### src/rtl/instr_loader_if.sv
// Byte-stream and instruction-memory port bundle for instr_loader.
// master drives the program byte stream; slave is the loader itself.
interface instr_loader_if #(
  parameter int ADDR_W = 5
);
  logic [7:0]        IN_DATA;
  logic              IN_VALID;
  logic              IN_READY;
  logic              IM_WE;
  logic [ADDR_W-1:0] IM_ADDR;
  logic [31:0]       IM_WDATA;
  logic              START;
  logic              BUSY;
  logic              ERR;

  modport master (
    output IN_DATA, IN_VALID,
    input  IN_READY, IM_WE, IM_ADDR, IM_WDATA, START, BUSY, ERR
  );

  modport slave (
    input  IN_DATA, IN_VALID,
    output IN_READY, IM_WE, IM_ADDR, IM_WDATA, START, BUSY, ERR
  );
endinterface

### src/rtl/instr_loader.sv
// Boot loader: header byte N, then N big-endian 32-bit words written to instruction memory.
// Define INSTR_LOADER_CHECKSUM_EN to require a trailing XOR checksum byte (CHK state).
module instr_loader #(
  parameter int ADDR_W = 5
) (
  input logic           CLK,
  input logic           RST_N,
  instr_loader_if.slave bus
);
  localparam int DEPTH = 1 << ADDR_W;

`ifdef INSTR_LOADER_CHECKSUM_EN
  typedef enum logic [2:0] {IDLE, LOAD, CHK, DONE, FAIL} state_t;
`else
  typedef enum logic [1:0] {IDLE, LOAD, DONE, FAIL} state_t;
`endif

  state_t            state;
  logic [1:0]        byte_cnt;
  logic [ADDR_W-1:0] word_idx;
  logic [ADDR_W-1:0] last_idx;
  logic [23:0]       asm_q;
`ifdef INSTR_LOADER_CHECKSUM_EN
  logic [7:0]        csum;
`endif
  logic              xfer;
  logic [31:0]       hdr_n;

  assign xfer  = bus.IN_VALID && bus.IN_READY;
  assign hdr_n = {24'd0, bus.IN_DATA};

  // All outputs are registered; IM_WE defaults low so each write is a single-cycle pulse.
  always_ff @(posedge CLK or negedge RST_N) begin
    if (!RST_N) begin
      state        <= IDLE;
      byte_cnt     <= 2'd0;
      word_idx     <= '0;
      last_idx     <= '0;
      asm_q        <= 24'd0;
`ifdef INSTR_LOADER_CHECKSUM_EN
      csum         <= 8'd0;
`endif
      bus.IN_READY <= 1'b0;
      bus.IM_WE    <= 1'b0;
      bus.IM_ADDR  <= '0;
      bus.IM_WDATA <= 32'd0;
      bus.START    <= 1'b0;
      bus.BUSY     <= 1'b0;
      bus.ERR      <= 1'b0;
    end else begin
      bus.IM_WE <= 1'b0;
      case (state)
        IDLE: begin
          bus.IN_READY <= 1'b1;
          if (xfer) begin
            if (hdr_n == 32'd0 || hdr_n > 32'(DEPTH)) begin
              state        <= FAIL;
              bus.IN_READY <= 1'b0;
              bus.ERR      <= 1'b1;
            end else begin
              state    <= LOAD;
              bus.BUSY <= 1'b1;
              last_idx <= ADDR_W'(hdr_n - 32'd1);
            end
          end
        end

        LOAD: begin
          if (xfer) begin
            asm_q    <= {asm_q[15:0], bus.IN_DATA};
            byte_cnt <= byte_cnt + 2'd1;
`ifdef INSTR_LOADER_CHECKSUM_EN
            csum     <= csum ^ bus.IN_DATA;
`endif
            // Fourth byte completes a word: the write goes out on the following cycle.
            if (byte_cnt == 2'd3) begin
              bus.IM_WE    <= 1'b1;
              bus.IM_ADDR  <= word_idx;
              bus.IM_WDATA <= {asm_q, bus.IN_DATA};
              word_idx     <= word_idx + 1'b1;
              if (word_idx == last_idx) begin
`ifdef INSTR_LOADER_CHECKSUM_EN
                state        <= CHK;
`else
                state        <= DONE;
                bus.BUSY     <= 1'b0;
                bus.IN_READY <= 1'b0;
                bus.START    <= 1'b1;
`endif
              end
            end
          end
        end

`ifdef INSTR_LOADER_CHECKSUM_EN
        CHK: begin
          if (xfer) begin
            bus.BUSY     <= 1'b0;
            bus.IN_READY <= 1'b0;
            if (bus.IN_DATA == csum) begin
              state     <= DONE;
              bus.START <= 1'b1;
            end else begin
              state   <= FAIL;
              bus.ERR <= 1'b1;
            end
          end
        end
`endif

        DONE, FAIL: ;

        default: ;
      endcase
    end
  end
endmodule

### src/flat_wrapper.sv
// flat-port wrapper written by rule: the top's interface ports become plain ports
module instr_loader_flat 
#(
  parameter int ADDR_W = 5
)
  (CLK, RST_N, bus_IN_DATA, bus_IN_VALID, bus_IN_READY, bus_IM_WE, bus_IM_ADDR, bus_IM_WDATA, bus_START, bus_BUSY, bus_ERR);
  instr_loader_if #(.ADDR_W(ADDR_W)) bus_i ();
  input logic CLK;
  input logic RST_N;
  input wire logic [$bits(bus_i.IN_DATA)-1:0] bus_IN_DATA;
  input wire logic [$bits(bus_i.IN_VALID)-1:0] bus_IN_VALID;
  output wire logic [$bits(bus_i.IN_READY)-1:0] bus_IN_READY;
  output wire logic [$bits(bus_i.IM_WE)-1:0] bus_IM_WE;
  output wire logic [$bits(bus_i.IM_ADDR)-1:0] bus_IM_ADDR;
  output wire logic [$bits(bus_i.IM_WDATA)-1:0] bus_IM_WDATA;
  output wire logic [$bits(bus_i.START)-1:0] bus_START;
  output wire logic [$bits(bus_i.BUSY)-1:0] bus_BUSY;
  output wire logic [$bits(bus_i.ERR)-1:0] bus_ERR;
  assign bus_i.IN_DATA = bus_IN_DATA;
  assign bus_i.IN_VALID = bus_IN_VALID;
  assign bus_IN_READY = bus_i.IN_READY;
  assign bus_IM_WE = bus_i.IM_WE;
  assign bus_IM_ADDR = bus_i.IM_ADDR;
  assign bus_IM_WDATA = bus_i.IM_WDATA;
  assign bus_START = bus_i.START;
  assign bus_BUSY = bus_i.BUSY;
  assign bus_ERR = bus_i.ERR;
  instr_loader #(.ADDR_W(ADDR_W)) u_core (.CLK(CLK), .RST_N(RST_N), .bus(bus_i));
endmodule
### config.mk
export PLATFORM = ihp-sg13g2
export DESIGN_NAME = instr_loader_flat
export DESIGN_NICKNAME = d
export VERILOG_FILES = /design/src/rtl/instr_loader_if.sv /design/src/rtl/instr_loader.sv /design/src/flat_wrapper.sv
export SDC_FILE = /design/constraint.sdc
export NUM_CORES = 1
export LEC_CHECK = 0
export BUFFER_PORTS_ARGS = -buffer_cell sg13g2_buf_2
export CAP_MARGIN = 5
export CORE_ASPECT_RATIO = 0.75
export CORE_MARGIN = 20
export CORE_UTILIZATION = 50
export CTS_CLUSTER_DIAMETER = 150
export DETAILED_ROUTE_END_ITERATION = 10
export PLACE_DENSITY = 0.75
export SYNTH_ARGS = -nofsm -noshare
export SYNTH_HDL_FRONTEND = slang
export SYNTH_SLANG_ARGS = --single-unit
### constraint.sdc
create_clock -name CLK -period 0.95 [get_ports CLK]
set_input_delay 0.1425 -clock CLK [delete_from_list [all_inputs] [get_ports CLK]]
set_output_delay 0.1425 -clock CLK [all_outputs]
set_load 0.02 [all_outputs]
==> flow_summary.json, run 1 <==
{
  "p_sw_frac": 0.1365,
  "post_dp_cell_area_um2": 6880,
  "num_vias": 2013,
  "antenna_cells": 0,
  "dp_cells": 315,
  "drt-wirelength-per-cell_um": 27.63,
  "ios": 53,
  "slew_violations": 0,
  "syn_area_um2": 5911,
  "worst_pin_slew_ns": 0.2503,
  "first_global_vias": 2204,
  "yosysSeqAreaShare": 0.6630,
  "rsz0062_at_grt": "yes",
  "start_util": 0.5201,
  "fin_skew_ns": 0.005304,
  "ys_types": 25,
  "drt_iter0_markers": 79,
  "cts_root_buf": "buf_4",
  "cts_tree": "built",
  "finalSetupTns_ns": -5.405,
  "grt_max_degree": 17,
  "violations": "fanout limit, setup timing",
  "crit_fanout": 7,
  "outcome": "finished, violations left",
  "max_stage_delay_ns": 0.18,
  "worstPathRequired_ns": 1.16,
  "die_h_um": 134.2,
  "dp_hpwl_mm": 7.211,
  "port_buffers": 52,
  "ir_drop_uv": 18640,
  "power_frac_seq": 0.649,
  "multiInputGateArea_um2": 1836,
  "regArea_um2": 3925,
  "vias_per_cell": 5.639,
  "path_class": "reg -> reg",
  "p_clk_frac": 0.333,
  "final_nets": 355,
  "hold_viol": 0,
  "firstDrtPassIters": 4,
  "crit_buf_inv": 2,
  "syn2layout_area_growth_pct": 30.76,
  "worstSetupEndpointType": "flop",
  "synth_ff_type": "dfrbpq_1",
  "worstPathCellList": "nand3b_1, nor3_2, buf_8, buf_8, nand4_1, xnor2_1",
  "dieArea_um2": 22210,
  "syn_area_per_cell_um2": 27.24,
  "drt_wl_total_mm": 9.864,
  "gp_congestion": 0.4989,
  "clock_sinks": 80,
  "cap_violations": 0,
  "slowest_stage": "dfrbpq_2",
  "fill_cells": 501,
  "cp_top_family": "simple AND/OR/NAND/NOR gates",
  "grt_pass1_wl_mm": 14.67,
  "ant_nets": 0,
  "final_cell_count_no_fill": 357,
  "startpoint_type": "flop",
  "whs_ns": 0.01084,
  "intPower_mw": 6.013,
  "powerDensity_nw_per_um2": 901.0,
  "clk_path_buf_depth": 2,
  "total_power_mw": 6.964,
  "post-place-ws_ns": -0.1389,
  "combPwrFrac": 0.018,
  "nWellTaps": 0,
  "cts_inserted_buffers": 17,
  "clkLatencyLatePin_ns": 0.34,
  "cts_htree_levels": 4,
  "post-route-period-util": 1.139,
  "power.leakage_nw": 293.9,
  "synth_cells": 217,
  "die_w_um": 165.6,
  "period_needed_ns": 1.082,
  "clk_pin_slew_ns": 0.03,
  "drc": 0,
  "yosys_warnings": 1,
  "setup_viol": 75,
  "drv_fanout": 1,
  "p_sw_mw": 0.9506,
  "max_clock_freq_mhz": 923.9,
  "drive_above_1_share": 0.3193,
  "cp_common_cell": "buf_8",
  "synth-seq-cells": 80,
  "grt.total_usage": 0.06105,
  "synth_fp_nets": 228,
  "core_area_um2": 11370,
  "final_core_util": 0.6801,
  "arrival_ns": 1.30,
  "fin_ws_ns": -0.1324,
  "slew_headroom": 0.9002,
  "final_area_um2": 7729,
  "hp-class": "in -> reg",
  "antenna_found_initial": 0,
  "overflow": 0,
  "num_rows": 24
}
## worst paths after layout
path	end	slack, ns	from	cells after the start
setup / recovery	u_core.word_idx[4]	-0.13	u_core.state[1]	6
hold / removal	u_core.asm_q[7]	0.01	bus_IN_DATA[7]	2
setup reg to reg	u_core.word_idx[4]	-0.13	u_core.state[1]	6
hold reg to reg	u_core.bus.START	0.28	u_core.bus.START	1
max in group asynchronous	u_core.bus.START	0.56	RST_N	2
min in group asynchronous	u_core.state[0]	0.06	RST_N	1
## worst register-to-register path, stage by stage, from the launching register on
cell and delay, ns:
dfrbpq_2 0.18, nand3b_1 0.15, nor3_2 0.16, buf_8 0.14, buf_8 0.08, nand4_1 0.13
xnor2_1 0.12
## cell usage in the layout, fill, tap and decap left out, types with 4 or more instances in the layout
master,n
buf_2,62
mux2_1,63
buf_1,49
buf_4,4
xor2_1,8
dfrbpq_1,77
xnor2_1,8
buf_8,28
inv_1,5
o21ai_1,4
buf_16,6
## sequential cells by signal, indices dropped and copies added (netlist names)
name	count
u_core.state	2
u_core.bus.IN_READY	1
u_core.last_idx	5
u_core.bus.START	1
u_core.word_idx	5
u_core.bus.BUSY	1
u_core.bus.IM_ADDR	5
u_core.bus.ERR	1
u_core.bus.IM_WE	1
u_core.byte_cnt	2
u_core.asm_q	24
u_core.bus.IM_WDATA	32
## power groups by stage
stage,Combinational [mW],Clock [mW],Sequential (mW)
after detailed placement,0.116,0,4.57
final,0.122,2.32,4.52
after CTS,0.116,2.36,4.52
after global placement,0.114,0,4.57
after floorplan,0.0177,0,4.57
after global routing,0.133,2.48,4.52
## metal layers
layer   global-route usage  wire [um]
Metal2              0.1382       5035
Metal3              0.1088       4769
Metal4                   0         59
Metal5                   0          0
## kinds of logic (layout without fill, tap and decap cells)
family	after synthesis	in the layout	synth area share
AOI/OAI and AO/OA	11	11	0.01841
and+or+nand+nor	29	29	0.04451
buffers and inverters	16	156	0.03468
DFF	80	80	0.6630
muxes	65	65	0.2001
xor gates and xnor gates	16	16	0.03929
## what timing repair did
| item | 4_1_cts | 5_1_grt |
|---|---|---|
| gates resized for setup | 15 | 21 |
| hold buffers | 0 | 2 |
| pin swaps | 3 | 7 |
| hold endpoints to repair | 0 | 2 |
| setup buffers | 3 | 6 |
| endpoints found under the setup margin | 69 | 76 |
## area by class of cell
class | count | share of cell area
clock buffers | 32 | 0.06479
flip-flops and latches | 80 | 0.5077
multi-input cells | 121 | 0.2376
inverters | 5 | 0.003521
repair buffers | 119 | 0.1864
## cell usage after synthesis, types with 2 or more instances
library cell   n  area [um2]
dfrbpq_1      80        3919
a21o_1         2       25.40
inv_1          5       27.22
nand2_1        4       29.03
mux2_1        63        1143
xor2_1         8       116.1
or2_1          3       27.22
buf_2          5       45.36
and2_1         3       27.22
buf_8          5       117.9
nor4_1         3       32.66
a21oi_1        4       36.29
nand3_1        2       18.14
nor2_1         5       36.29
mux2_2         2       39.92
o21ai_1        4       36.29
nor3_1         3       27.22
nand2b_1       2       18.14
xnor2_1        8       116.1
Note: power is estimated with default switching activity, not from simulation.
==> run 2, diff against run 1 <==
--- a/config.mk
+++ b/config.mk
@@ -12,6 +12,7 @@
 export CORE_UTILIZATION = 50
 export CTS_CLUSTER_DIAMETER = 150
 export DETAILED_ROUTE_END_ITERATION = 10
+export MAX_ROUTING_LAYER = Metal4
 export PLACE_DENSITY = 0.75
 export SYNTH_ARGS = -nofsm -noshare
 export SYNTH_HDL_FRONTEND = slang
==> run 2 against run 1 <==
The flow still finishes with violations (fanout limit, setup timing). Via count down 0.30%. Maximum frequency down 2.5%. Setup slack worse by 0.027 ns. Clock power about the same. First-iteration DRC count down 30%. Non-clock buffer count down 3. Power down 0.12%. Die area unchanged. Highest routed layer unchanged.
==> flow_summary.json, run 2 (same netlist as run 1, synthesis figures left out) <==
{
  "cp_common_cell": "buf_8",
  "max_stage_delay_ns": 0.18,
  "multiInputGateArea_um2": 1836,
  "drt_iter0_markers": 55,
  "outcome": "finished, violations left",
  "worst_pin_slew_ns": 0.2453,
  "drc": 0,
  "layout_common_cells": "dfrbpq_1, mux2_1, buf_2",
  "cts_inserted_buffers": 17,
  "total_power_mw": 6.956,
  "ant_nets": 0,
  "path_class": "reg -> reg",
  "die_h_um": 134.2,
  "dp_hpwl_mm": 7.211,
  "regArea_um2": 3925,
  "hold_viol": 0,
  "drt_wl_total_mm": 9.892,
  "slew_violations": 0,
  "max_clock_freq_mhz": 901.1,
  "worstPathCellList": "nand3b_1, nor3_2, buf_8, buf_8, nand4_1, xnor2_1",
  "drt-wirelength-per-cell_um": 27.94,
  "use_metal2": 0.1372,
  "die_w_um": 165.6,
  "worstSetupEndpointType": "flop",
  "crit_buf_inv": 2,
  "slowest_stage": "dfrbpq_2",
  "antenna_found_initial": 0,
  "drv_fanout": 1,
  "grt-busiest-layer": "Metal2",
  "largest_register_ffs": 32,
  "hp-class": "in -> reg",
  "mostFrequentLayoutCell": "dfrbpq_1",
  "grt_max_degree": 17,
  "fin_skew_ns": 0.004204,
  "nWellTaps": 0,
  "gp_congestion": 0.6156,
  "slew_headroom": 0.9022,
  "start_util": 0.5201,
  "grt.total_usage": 0.08433,
  "ir_drop_uv": 25410,
  "fill_cells": 505,
  "violations": "fanout limit, setup timing",
  "post-place-ws_ns": -0.1389,
  "use_metal3": 0.1089,
  "startpoint_type": "flop",
  "worstPathRequired_ns": 1.16,
  "first_global_vias": 2207,
  "rsz0062_at_grt": "yes",
  "cts_htree_levels": 4,
  "dieArea_um2": 22210,
  "core_area_um2": 11370,
  "regMostFlops": "u_core.bus.IM_WDATA",
  "final_core_util": 0.6759,
  "fin_ws_ns": -0.1597,
  "num_rows": 24,
  "antenna_cells": 0,
  "firstDrtPassIters": 4,
  "drive_above_1_share": 0.3220,
  "period_needed_ns": 1.110,
  "cp_top_family": "simple AND/OR/NAND/NOR gates",
  "whs_ns": 0.01488,
  "cts_tree": "built",
  "clock_sinks": 80,
  "clk_path_buf_depth": 2,
  "cts.hold.buffers_added": 0,
  "vias_per_cell": 5.669,
  "clkLatencyLatePin_ns": 0.33,
  "setup_viol": 75,
  "use_metal4": 0,
  "post-route-period-util": 1.168,
  "overflow": 0,
  "clk_pin_slew_ns": 0.03,
  "powerDensity_nw_per_um2": 905.5,
  "top_regs": "u_core.bus.IM_WDATA (32), u_core.asm_q (24)",
  "cap_violations": 0,
  "arrival_ns": 1.32,
  "ios": 53,
  "power.leakage_nw": 296.4,
  "port_buffers": 52,
  "crit_fanout": 7,
  "syn2layout_area_growth_pct": 29.96,
  "num_vias": 2007,
  "final_nets": 352,
  "cts_root_buf": "buf_4",
  "grt_pass1_wl_mm": 14.70
}
## run 2: layout make-up
| type | instances | area share |
|---|---|---|
| clock buffers | 32 | 0.06519 |
| inverters | 5 | 0.003543 |
| multi-input cells | 121 | 0.2390 |
| flip-flops and latches | 80 | 0.5109 |
| repair buffers | 116 | 0.1814 |
## run 2: worst paths after layout
kind	start	end	slack, ns	cells after the start
min in group asynchronous	RST_N	u_core.state[0]	0.06	1
setup reg to reg	u_core.state[1]	u_core.word_idx[4]	-0.16	6
hold / removal	bus_IN_DATA[7]	u_core.asm_q[7]	0.01	2
setup / recovery	u_core.state[1]	u_core.word_idx[4]	-0.16	6
hold reg to reg	u_core.bus.START	u_core.bus.START	0.28	1
max in group asynchronous	RST_N	u_core.bus.START	0.57	2
## run 2: metrics by stage
step,area (um2),TNS (ns),instances
after floorplan,6013,-0.1086,217
final,7682,-5.835,354
after global routing,7682,-8.959,354
after global placement,6880,-2.323,315
after detailed placement,6880,-4.701,315
after CTS,7486,-3.911,350
## run 2: power by group
group	switching, mW	internal (mW)
clock network	0.873	1.45
registers	0	4.52
logic	0.0741	0.0431
## run 2: timing repair
| action | 4_1_cts | 5_1_grt |
|---|---|---|
| endpoints found under the setup margin | 69 | 76 |
| pin swaps | 3 | 4 |
| setup buffers | 3 | 5 |
| gates resized for setup | 15 | 21 |
## run 2: metal layers
metal	part of all wire	routed length, um
Metal5	0	0
Metal4	0.0087	86
Metal3	0.48	4744
Metal2	0.51	5061
==> run 3, diff against run 2 <==
--- a/config.mk
+++ b/config.mk
@@ -9,11 +9,12 @@
 export CAP_MARGIN = 5
 export CORE_ASPECT_RATIO = 0.75
 export CORE_MARGIN = 20
-export CORE_UTILIZATION = 50
+export CORE_UTILIZATION = 51
+export CTS_BUF_LIST = sg13g2_buf_4
 export CTS_CLUSTER_DIAMETER = 150
 export DETAILED_ROUTE_END_ITERATION = 10
 export MAX_ROUTING_LAYER = Metal4
-export PLACE_DENSITY = 0.75
+export PLACE_DENSITY = 0.76
 export SYNTH_ARGS = -nofsm -noshare
 export SYNTH_HDL_FRONTEND = slang
 export SYNTH_SLANG_ARGS = --single-unit
==> run 3 against run 2 <==
The run still ends with fanout limit, setup timing unresolved. Setup slack better by 0.066 ns. Maximum frequency grew 6.3%. Die area is 1.4% lower. Sequential share of layout area is 2.2 points higher. Largest power group unchanged. Highest routed layer unchanged.
==> flow_summary.json, run 3 (same netlist as run 1, synthesis figures left out) <==
{
  "timing.rr.end": "u_core.bus.IM_WDATA[26]",
  "drc": 0,
  "fin_skew_ns": 0.005773,
  "route.metal4.wl_um": 49,
  "die_h_um": 133.2,
  "combPwrFrac": 0.019,
  "route.metal3.wl_mm": 4.499,
  "outcome": "finished, violations left",
  "min_delay_path_depth": 2,
  "grt_pass1_wl_mm": 14.27,
  "core_area_um2": 10770,
  "grt.total_usage": 0.08299,
  "setup_viol": 66,
  "slew_headroom": 0.9140,
  "post-route-period-util": 1.099,
  "clk_pin_slew_ns": 0.05,
  "r2r_slack_ns": -0.09,
  "powerDensity_nw_per_um2": 827.1,
  "rsz0062_at_grt": "yes",
  "drv_fanout": 1,
  "cp_common_cell": "buf_8",
  "dp_hpwl_mm": 6.981,
  "start_util": 0.5490,
  "final_cell_count_no_fill": 351,
  "cts_inserted_buffers": 17,
  "num_rows": 23,
  "fin_ws_ns": -0.09378,
  "vias_per_cell": 5.510,
  "arrival_ns": 1.21,
  "path_class": "reg -> reg",
  "total_power_mw": 6.091,
  "mostFrequentLayoutCell": "dfrbpq_1",
  "regMostFlops": "u_core.bus.IM_WDATA",
  "hp-class": "in -> reg",
  "clk_path_buf_depth": 2,
  "p_sw_frac": 0.1386,
  "worst_pin_slew_ns": 0.2157,
  "wl_metal2_mm": 4.786,
  "syn2layout_area_growth_pct": 24.59,
  "startpoint_type": "flop",
  "port_buffers": 52,
  "antenna_cells": 0,
  "cts_htree_levels": 4,
  "ant_nets": 0,
  "intPower_mw": 5.247,
  "max_stage_delay_ns": 0.18,
  "cts_root_buf": "buf_4",
  "worstPathCellList": "nand3b_1, buf_4, nor3_2, buf_2, buf_8, buf_8, mux2_1",
  "crit_fanout": 8,
  "ir_drop_uv": 8006,
  "final_core_util": 0.6840,
  "overflow": 0,
  "period_needed_ns": 1.044,
  "hp-start": "bus_IN_DATA[6]",
  "worstPathRequired_ns": 1.12,
  "final_nets": 349,
  "r2r-start": "u_core.state[1]",
  "drt_wl_total_mm": 9.335,
  "clock_sinks": 80,
  "num_vias": 1934,
  "max_clock_freq_mhz": 958.1,
  "clkLatencyLatePin_ns": 0.28,
  "worstHoldEndpoint": "u_core.bus.IM_WDATA[6]",
  "drive_above_1_share": 0.2934,
  "drt_iter0_markers": 82,
  "r2r_cells": 7,
  "p_clk_frac": 0.241,
  "top_layer": "Metal4",
  "worstSetupEndpointType": "flop",
  "gp_congestion": 0.6272,
  "dieArea_um2": 21890,
  "top_regs": "u_core.bus.IM_WDATA (32), u_core.asm_q (24)",
  "antenna_found_initial": 0,
  "cts_tree": "built",
  "largest_register_ffs": 32,
  "layout_common_cells": "dfrbpq_1, mux2_1, buf_2",
  "grt_max_degree": 17,
  "dp_cells": 315,
  "violations": "fanout limit, setup timing",
  "whs_ns": 0.06377,
  "cap_violations": 0,
  "slowest_stage": "dfrbpq_1",
  "first_global_vias": 2191,
  "power.leakage_nw": 266.4,
  "cts.hold.buffers_added": 0,
  "die_w_um": 164.3,
  "drt-wirelength-per-cell_um": 26.60,
  "ios": 53,
  "power_frac_seq": 0.740,
  "nWellTaps": 0,
  "firstDrtPassIters": 4,
  "hold_viol": 0,
  "p_sw_mw": 0.8442,
  "slew_violations": 0
}
## run 3: area by class of cell
class                      count  area [um2]
clock buffer                  17       246.8
clock inverter                15       81.65
fill                         477        3402
inverter                       5       27.22
multi-input combinational    121        1823
sequential                    80        3921
timing repair buffer         113        1265
## run 3: worst max-delay path by stage
stage / endpoint / startpoint / cells past startpoint
6_report: u_core.bus.IM_WDATA[26] / u_core.state[1] / 7
5_1_grt: u_core.word_idx[3] / u_core.state[1] / 7
2_1_floorplan: u_core.bus.IM_WDATA[0] / u_core.bus.IN_READY / 6
3_5_place_dp: u_core.bus.IM_WDATA[31] / bus_IN_VALID / 7
3_3_place_gp: u_core.bus.IM_WDATA[22] / bus_IN_VALID / 7
4_1_cts: u_core.bus.IM_WDATA[31] / u_core.state[1] / 6
## run 3: power groups by stage
stage	sequential [mW]	clock (mW)	combinational, mW
after global placement	4.57	0	0.112
after floorplan	4.57	0	0.0177
final	4.51	1.47	0.113
after global routing	4.50	1.64	0.126
after CTS	4.51	1.50	0.115
after detailed placement	4.57	0	0.114
## run 3: timing repair
item / 4_1_cts / 5_1_grt
hold endpoints to repair: 0 / 0
setup buffers: 0 / 4
endpoints found under the setup margin: 68 / 73
gates resized for setup: 3 / 13
pin swaps: 0 / 3
## run 3: critical path: cells and delay by family (launching register included)
| family | cells | cell delay [ns] |
|---|---|---|
| multiplexers | 1 | 0.16 |
| buffers and inverters | 4 | 0.38 |
| flip-flops | 1 | 0.18 |
| AND/OR/NAND/NOR | 2 | 0.22 |
## run 3: routing by layer
metal / up-vias / global-route usage
Metal5: - / -
Metal4: 0 / 0
Metal3: 10 / 0.1074
Metal2: 846 / 0.1348
Metal1: 1078 / -
## run 3: stage by stage
step / setup slack [ns] / cell area, um2 / setup TNS [ns]
3_3_place_gp: -0.09600 / 6849 / -3.337
2_1_floorplan: -0.01512 / 6013 / -0.1086
3_5_place_dp: -0.1211 / 6849 / -3.717
5_1_grt: -0.1810 / 7365 / -8.156
6_report: -0.09378 / 7365 / -3.361
4_1_cts: -0.08398 / 7190 / -2.982
